--- src/rtl/pc_if.sv ---
// Fetch-control bundle between the fetch sequencer (master) and the program-counter unit (slave).
interface pc_if #(
  parameter int XLEN = 16
);
  logic            stall;
  logic            trap;
  logic            redirect_valid;
  logic [XLEN-1:0] redirect_target;
  logic            call;
  logic            ret;
  logic [XLEN-1:0] pc_out;
  logic [XLEN-1:0] pc_plus_inc;
  logic            ras_empty;
  logic            ras_full;
  logic            misaligned;
  logic            ras_err;

  modport master (
    output stall, trap, redirect_valid, redirect_target, call, ret,
    input  pc_out, pc_plus_inc, ras_empty, ras_full, misaligned, ras_err
  );

  modport slave (
    input  stall, trap, redirect_valid, redirect_target, call, ret,
    output pc_out, pc_plus_inc, ras_empty, ras_full, misaligned, ras_err
  );
endinterface

--- src/rtl/pc_unit.sv ---
// Program counter with trap/redirect/return/sequential next-PC selection and a
// circular return-address stack that silently overwrites its oldest entry when full.
module pc_unit #(
  parameter int              XLEN      = 16,
  parameter logic [XLEN-1:0] RESET_VEC = '0,
  parameter logic [XLEN-1:0] TRAP_VEC  = XLEN'(4),
  parameter int              INC       = 2,
  parameter int              RAS_DEPTH = 4
) (
  input logic clk,
  input logic rst,
  pc_if.slave bus
);

  localparam int PW = $clog2(RAS_DEPTH);
  localparam int CW = $clog2(RAS_DEPTH + 1);
  localparam logic [XLEN-1:0] LOW_MASK = XLEN'(INC - 1);
  localparam logic [CW-1:0]   FULL_CNT = CW'(RAS_DEPTH);

  logic [XLEN-1:0] pc;
  logic [XLEN-1:0] pc_next_seq;
  logic [XLEN-1:0] ras [RAS_DEPTH];
  logic [PW-1:0]   top;
  logic [PW-1:0]   top_up;
  logic [CW-1:0]   count;
  logic            mis_q;
  logic            err_q;
  logic            push;

  assign pc_next_seq = pc + XLEN'(INC);
  assign top_up      = top + PW'(1);
  assign push        = !rst && !bus.trap && bus.redirect_valid && bus.call;

  always_ff @(posedge clk) begin
    if (rst) begin
      pc    <= RESET_VEC;
      top   <= '0;
      count <= '0;
      mis_q <= 1'b0;
      err_q <= 1'b0;
    end else begin
      mis_q <= 1'b0;
      if (bus.trap) begin
        pc <= TRAP_VEC;
      end else if (bus.redirect_valid) begin
        pc    <= bus.redirect_target & ~LOW_MASK;
        mis_q <= |(bus.redirect_target & LOW_MASK);
        if (bus.call) begin
          top <= top_up;
          if (count != FULL_CNT) count <= count + CW'(1);
        end
      end else if (bus.ret) begin
        if (count != '0) begin
          pc    <= ras[top];
          top   <= top - PW'(1);
          count <= count - CW'(1);
        end else begin
          pc    <= TRAP_VEC;
          err_q <= 1'b1;
        end
      end else if (!bus.stall) begin
        pc <= pc_next_seq;
      end
    end
  end

  // Stack storage needs no reset: count alone decides which entries are live.
  always_ff @(posedge clk) begin
    if (push) ras[top_up] <= pc_next_seq;
  end

  assign bus.pc_out      = pc;
  assign bus.pc_plus_inc = pc_next_seq;
  assign bus.ras_empty   = (count == '0);
  assign bus.ras_full    = (count == FULL_CNT);
  assign bus.misaligned  = mis_q;
  assign bus.ras_err     = err_q;

endmodule

--- src/flat_wrapper.sv ---
// flat-port wrapper written by rule: the top's interface ports become plain ports
module pc_unit_flat 
#(
  parameter int              XLEN      = 16,
  parameter logic [XLEN-1:0] RESET_VEC = '0,
  parameter logic [XLEN-1:0] TRAP_VEC  = XLEN'(4),
  parameter int              INC       = 2,
  parameter int              RAS_DEPTH = 4
)
  (clk, rst, bus_stall, bus_trap, bus_redirect_valid, bus_redirect_target, bus_call, bus_ret, bus_pc_out, bus_pc_plus_inc, bus_ras_empty, bus_ras_full, bus_misaligned, bus_ras_err);
  pc_if #(.XLEN(XLEN)) bus_i ();
  input logic clk;
  input logic rst;
  input wire logic [$bits(bus_i.stall)-1:0] bus_stall;
  input wire logic [$bits(bus_i.trap)-1:0] bus_trap;
  input wire logic [$bits(bus_i.redirect_valid)-1:0] bus_redirect_valid;
  input wire logic [$bits(bus_i.redirect_target)-1:0] bus_redirect_target;
  input wire logic [$bits(bus_i.call)-1:0] bus_call;
  input wire logic [$bits(bus_i.ret)-1:0] bus_ret;
  output wire logic [$bits(bus_i.pc_out)-1:0] bus_pc_out;
  output wire logic [$bits(bus_i.pc_plus_inc)-1:0] bus_pc_plus_inc;
  output wire logic [$bits(bus_i.ras_empty)-1:0] bus_ras_empty;
  output wire logic [$bits(bus_i.ras_full)-1:0] bus_ras_full;
  output wire logic [$bits(bus_i.misaligned)-1:0] bus_misaligned;
  output wire logic [$bits(bus_i.ras_err)-1:0] bus_ras_err;
  assign bus_i.stall = bus_stall;
  assign bus_i.trap = bus_trap;
  assign bus_i.redirect_valid = bus_redirect_valid;
  assign bus_i.redirect_target = bus_redirect_target;
  assign bus_i.call = bus_call;
  assign bus_i.ret = bus_ret;
  assign bus_pc_out = bus_i.pc_out;
  assign bus_pc_plus_inc = bus_i.pc_plus_inc;
  assign bus_ras_empty = bus_i.ras_empty;
  assign bus_ras_full = bus_i.ras_full;
  assign bus_misaligned = bus_i.misaligned;
  assign bus_ras_err = bus_i.ras_err;
  pc_unit #(.XLEN(XLEN), .RESET_VEC(RESET_VEC), .TRAP_VEC(TRAP_VEC), .INC(INC), .RAS_DEPTH(RAS_DEPTH)) u_core (.clk(clk), .rst(rst), .bus(bus_i));
endmodule
--- config.mk ---
export PLATFORM = asap7
export DESIGN_NAME = pc_unit_flat
export DESIGN_NICKNAME = d
export VERILOG_FILES = /design/src/rtl/pc_if.sv /design/src/rtl/pc_unit.sv /design/src/flat_wrapper.sv
export SDC_FILE = /design/constraint.sdc
export NUM_CORES = 1
export LEC_CHECK = 0
export ABC_AREA = 1
export BUFFER_PORTS_ARGS = -buffer_cell BUFx4_ASAP7_75t_R
export CORE_ASPECT_RATIO = 1.25
export CORE_MARGIN = 3
export CORE_UTILIZATION = 55
export CORNER = TC
export CTS_CLUSTER_SIZE = 8
export DETAILED_ROUTE_END_ITERATION = 7
export PLACE_DENSITY = 0.88
export SKIP_LAST_GASP = 1
export SYNTH_ARGS = -nofsm -noshare
export SYNTH_HDL_FRONTEND = slang
export SYNTH_SLANG_ARGS = --single-unit
--- constraint.sdc ---
# times in ps, capacitances in fF
create_clock -name clk -period 400 [get_ports clk]
set_input_delay 20 -clock clk [delete_from_list [all_inputs] [get_ports clk]]
set_output_delay 20 -clock clk [all_outputs]
set_load 1 [all_outputs]
; After elaboration in Yosys (flattened, before gate mapping)
; Memory sizes are Yosys's and may differ from the RTL's. A register that Yosys moved wholly into a read port is not among the register bits.
; Cells that the tools add are included.
[word_totals]
ram_bits = 64
wordCells = 56
mem_count = 1
inputBits = 23
latchBits = 0
output_inout_bits = 36
romBits = 0
reg_bits = 23
[classes]
div_mod_pow = 0
n_mul = 0
n_shift = 0
order_cmp = 0
reduce_logical = 15
mux = 18
bitwise_logic = 3
n_addsub = 5
eq_ne = 7
[memory_table]
columns = name, words, word_bits, read_ports, rd_ports_with_merged_regs, wr, line_no
row1 = u_core.ras, 4, 16, 1, 1, 1, pc_unit.sv:22  ; logic [XLEN-1:0] ras [RAS_DEPTH];
[ops]
columns = cell, n
row1 = 16-bit two-way mux, 4
row2 = 3-bit two-way mux, 6
row3 = 16-bit by 2-bit adder with 16-bit output (second input constant), 1
row4 = 2-bit two-way mux, 6
row5 = 4-bit AND reduction, 2
row6 = 2-bit by 1-bit != test with 1-bit output (second input constant), 3
row7 = 3-bit OR reduction, 2
row8 = 5-bit AND reduction, 1
row9 = 4-bit by 1-bit != test with 1-bit output (second input constant), 1
row10 = 2-bit nonzero test, 2
row11 = 3-bit by 1-bit adder with 3-bit output (second input constant), 1
row12 = 3-bit equality test (second input constant), 1
row13 = 1-bit logical AND, 3
row14 = 3-bit zero test, 1
row15 = 3-bit by 1-bit != test with 1-bit output (second input constant), 1
row16 = 3-bit != test (second input constant), 1
row17 = 1-bit NOT, 3
row18 = 3-bit nonzero test, 1
row19 = 3-bit by 1-bit subtractor with 3-bit output (second input constant), 1
row20 = 2-bit by 1-bit adder with 2-bit output (second input constant), 1
row21 = 1-bit zero test, 2
row22 = 1-bit two-way mux, 2
row23 = 2-bit OR reduction, 1
row24 = 2-bit by 1-bit subtractor with 2-bit output (second input constant), 1

; Depth between registers and ports, before layout
[depth]
ltp_word = 6
ltp_mapped = 8
depth_no_buf = 8

; Worst setup path before layout
; Ideal clock, no wire load.
[synth_timing]
kind = register to register
startpoint = register u_core.count[0]
endpoint = register u_core.pc[2], in the netlist u_core.bus.pc_out[2]
required_ps = 379.3
setup_ps = 20.7
arrival_ps = 222.3
stages_incl_launch_ff = 8
n_path_buf = 2
path_slack_ps = 157.0
period_less_slack_ps = 243.0
path_cell_list = DFFHQNx1 > AND3x1 > BUFx2 > NOR2x1 > BUFx3 > AO21x1 > AO21x1 > AOI21x1
[synth_between]
elab_chain_cells = 5
[synth_lines]
columns = element, line_no
row1 = start: declaration, pc_unit.sv:25  ; logic [CW-1:0] count;
row2 = start signal: assignment, pc_unit.sv:50  ; if (count != FULL_CNT) count <= count + CW'(1);
row3 = start signal: assignment, pc_unit.sv:56  ; count <= count - CW'(1);
row4 = 3-bit nonzero test, pc_unit.sv:53  ; if (count != '0) begin
row5 = 16-bit two-way mux, pc_unit.sv:53
row6 = 16-bit two-way mux, pc_unit.sv:52  ; end else if (bus.ret) begin
row7 = 16-bit two-way mux, pc_unit.sv:45  ; end else if (bus.redirect_valid) begin
row8 = 3-bit two-way mux, pc_unit.sv:43  ; if (bus.trap) begin
row9 = end signal: assignment, pc_unit.sv:46  ; pc <= bus.redirect_target & ~LOW_MASK;
row10 = end signal: assignment, pc_unit.sv:54  ; pc <= ras[top];
row11 = end signal: assignment, pc_unit.sv:62  ; pc <= pc_next_seq;
row12 = end: declaration, pc_unit.sv:20  ; logic [XLEN-1:0] pc;
; Every way passes these cells.
; A chain may end at the register's enable or synchronous reset.

; Worst setup path in the final report
[layout_timing]
startpoint = register u_core.pc[1], in the netlist u_core.bus.pc_out[1]
endpoint = output port bus_pc_plus_inc[10]
[layout_between]
elab_chain_cells = 1
[layout_lines]
columns = element, line_no
row1 = 16-bit by 2-bit adder with 16-bit output, pc_unit.sv:30  ; assign pc_next_seq = pc + XLEN'(INC);
row2 = end: declaration, flat_wrapper.sv:21  ; output wire logic [$bits(bus_i.pc_plus_inc)-1:0] bus_pc_plus_inc;
; Every way passes these cells.

==> results.sh <==
export IMPL_cts_tree="built"
export IMPL_postSynthAreaPerCell_sq_um=0.126
export IMPL_fin_skew_ps=4.40
export IMPL_place_hpwl_microns=1140
export IMPL_drv_slew=0
export IMPL_critical_path_most_common_cell="NOR2x2"
export IMPL_design_area_sq_um=81.7
export IMPL_firstDrtPassIters=4
export IMPL_finalSetupViolations=0
export IMPL_synth_top_area_cell="DFFHQNx1"
export IMPL_die_area_sq_um=305
export IMPL_crit_fanout=9
export IMPL_placed_cell_area_sq_um=78.0
export IMPL_cap_violations=0
export IMPL_finalCritPeriodShare=0.908
export IMPL_ir_drop_mv=2.75
export IMPL_path_cells="NOR2x2 > NAND2x2 > NOR2x2 > AOI21x1 > AO21x2 > INVx3 > BUFx4"
export IMPL_track_usage=0.0601
export IMPL_final_common_cell="NOR2x1"
export IMPL_max_freq_mhz=2750
export IMPL_dp_slack_ps=110
export IMPL_hold_slack_ps=4.92
export IMPL_grt_ovfl_total=0
export IMPL_start_util=0.568
export IMPL_io_pins=59
export IMPL_tightest_slew_ps=165
export IMPL_path_class="flop to output port"
export IMPL_grt_pass1_wl_microns=2380
export IMPL_leakage_nw=71.7
export IMPL_synthArstFlopShare=0
export IMPL_final_cell_mix="NOR2x1, DFFHQNx1, AO21x1"
export IMPL_period_needed_ps=363
export IMPL_portBuffers=58
export IMPL_fp_row_count=46
export IMPL_power_density_nw_per_um2=9010
export IMPL_post_cts_setup_buffers=0
export IMPL_slowest_stage="DFFHQNx1"
export IMPL_clock_latency_ps=66
export IMPL_hold_violations=0
export IMPL_core_area_sq_um=127
export IMPL_place_inst=690
export IMPL_wirelength_microns=1500
export IMPL_tns_ps=0
export IMPL_avgViaCountPerCell=6.90
export IMPL_vias=5010
export IMPL_grt_pass1_vias=4716
export IMPL_cts_clk_slew_worst_paths_ps=27
export IMPL_cp_required_ps=380
export IMPL_clock_path_buffers=2
export IMPL_cts_buffers=9
export IMPL_drc=0
export IMPL_synth_top_area_frac=0.361
export IMPL_slew_headroom=0.483
export IMPL_die_height_microns=18.8
export IMPL_min_path_type="input pin to flop"
export IMPL_area_growth_pct=13.5
export IMPL_ant_nets=0
export IMPL_cts_sinks=89
export IMPL_root_buffer="BUFx4"
export IMPL_synth_top_flop_cell="DFFHQNx1"
export IMPL_yosys_warnings=1
export IMPL_syn_nets=594
export IMPL_status="finished clean"
export IMPL_fin_cells=726
export IMPL_finalNetCount=653
export IMPL_cts_htree_levels=3
export IMPL_slowest_delay_ps=89
export IMPL_syn_inst=570
export IMPL_endpoint_kind="output port"
export IMPL_first_iter_violations=51
export IMPL_grt_max_degree=39
export IMPL_ys_types=35
export IMPL_synth_seq_cells=89
export IMPL_rsz0062_at_grt="no"
export IMPL_cp_data_arrival_time_ps=343
export IMPL_fin_ws_ps=37.0
export IMPL_syn_area_sq_um=72.0
export IMPL_die_width_microns=16.2
export IMPL_wl_per_cell_microns=2.07
export IMPL_startpoint_type="flop"
export IMPL_seq_area_frac_synth=0.361
export IMPL_n_antenna_cell=0
export IMPL_synth_area_top_cells="DFFHQNx1, NOR2x1, AO21x1"
export IMPL_gp_congestion=0.553
export IMPL_drive_gt1_frac=0.292
-- state kept, by name, indices dropped and copies added, names as in the netlist, named ones only --
signal	flops
u_core.ras	64
u_core.bus.pc_out	16
u_core.count	3
u_core.top	2
u_core.bus.misaligned	1
u_core.bus.ras_err	1
-- synthesized netlist by cell type (6+ instances only) --
master / number
NOR2x2: 7
NOR3x1: 6
XOR2x2: 6
INVx1: 36
BUFx2: 22
AND3x1: 7
AO21x2: 9
BUFx3: 8
DFFHQNx1: 89
AOI21x1: 39
AND2x2: 11
AO21x1: 82
OA21x2: 24
INVx2: 10
NOR2x1: 99
NAND2x1: 28
OAI21x1: 51
-- routing by layer --
metal / track usage / vias to the layer above / wire length, microns
M5: 0.0194 / 0 / 64
M1: - / 1986 / -
M4: 0.0227 / 50 / 170
M6: 0 / 0 / 0
M2: 0.124 / 2683 / 517
M7: 0 / - / 0
M3: 0.124 / 291 / 750
-- stage by stage --
step	power, mW	utilization
after floorplan	0.522	-
after global placement	0.548	0.616
after detailed placement	0.552	0.616
after CTS	0.738	0.644
after global routing	0.756	0.645
final	0.736	0.645
-- path summary, 6_finish.rpt --
| path | start | to | slack (ps) | depth (start not counted) |
|---|---|---|---|---|
| setup / recovery | u_core.bus.pc_out[1]$_SDFFE_PP0P_ | bus_pc_plus_inc[10] | 37 | 7 |
| hold / removal | bus_trap | u_core.bus.pc_out[0]$_SDFFE_PP0P_ | 5 | 4 |
| hold reg to reg | u_core.ras[3][4]$_DFFE_PP_ | u_core.ras[3][4]$_DFFE_PP_ | 71 | 2 |
| setup reg to reg | u_core.bus.pc_out[1]$_SDFFE_PP0P_ | u_core.bus.pc_out[13]$_SDFFE_PP0P_ | 121 | 7 |
-- critical path: cells and delay by family, from the launching register on --
| family | cells | cell delay, ps |
|---|---|---|
| AOI/OAI and AO/OA | 2 | 44 |
| and+or+nand+nor | 3 | 106 |
| buffers and inverters | 2 | 37 |
| DFF | 1 | 89 |
-- area by class of cell --
cell class,count,area (sq um)
inverter,49,2.39
clock buffer,12,1.87
fill,620,45.0
timing repair buffer,83,7.81
multi-input combinational,397,40.7
clock inverter,4,0.350
tap,92,2.68
sequential,89,26.0
-- power breakdown --
part | switching [mW] | leakage [nW] | internal, mW
Combinational | 0.0835 | 48.9 | 0.0920
Clock | 0.0945 | 2.98 | 0.0978
Sequential | 0.0357 | 19.8 | 0.333
Total | 0.214 | 71.7 | 0.522
-- kinds of logic after synthesis --
| group | after synthesis | synth area share |
|---|---|---|
| buf+inv | 84 | 0.0745 |
| simple gates | 176 | 0.238 |
| xor+xnor | 9 | 0.0203 |
| fa+ha+maj | 1 | 0.00284 |
| compound gates | 211 | 0.303 |
| flops | 89 | 0.361 |
-- what timing repair did --
| item | in CTS | in global routing |
|---|---|---|
| hold buffers | 19 | 1 |
| endpoints found under the hold margin | 20 | 1 |
| gates resized for setup | 0 | 0 |
Note: power is estimated with default switching activity, not from simulation.
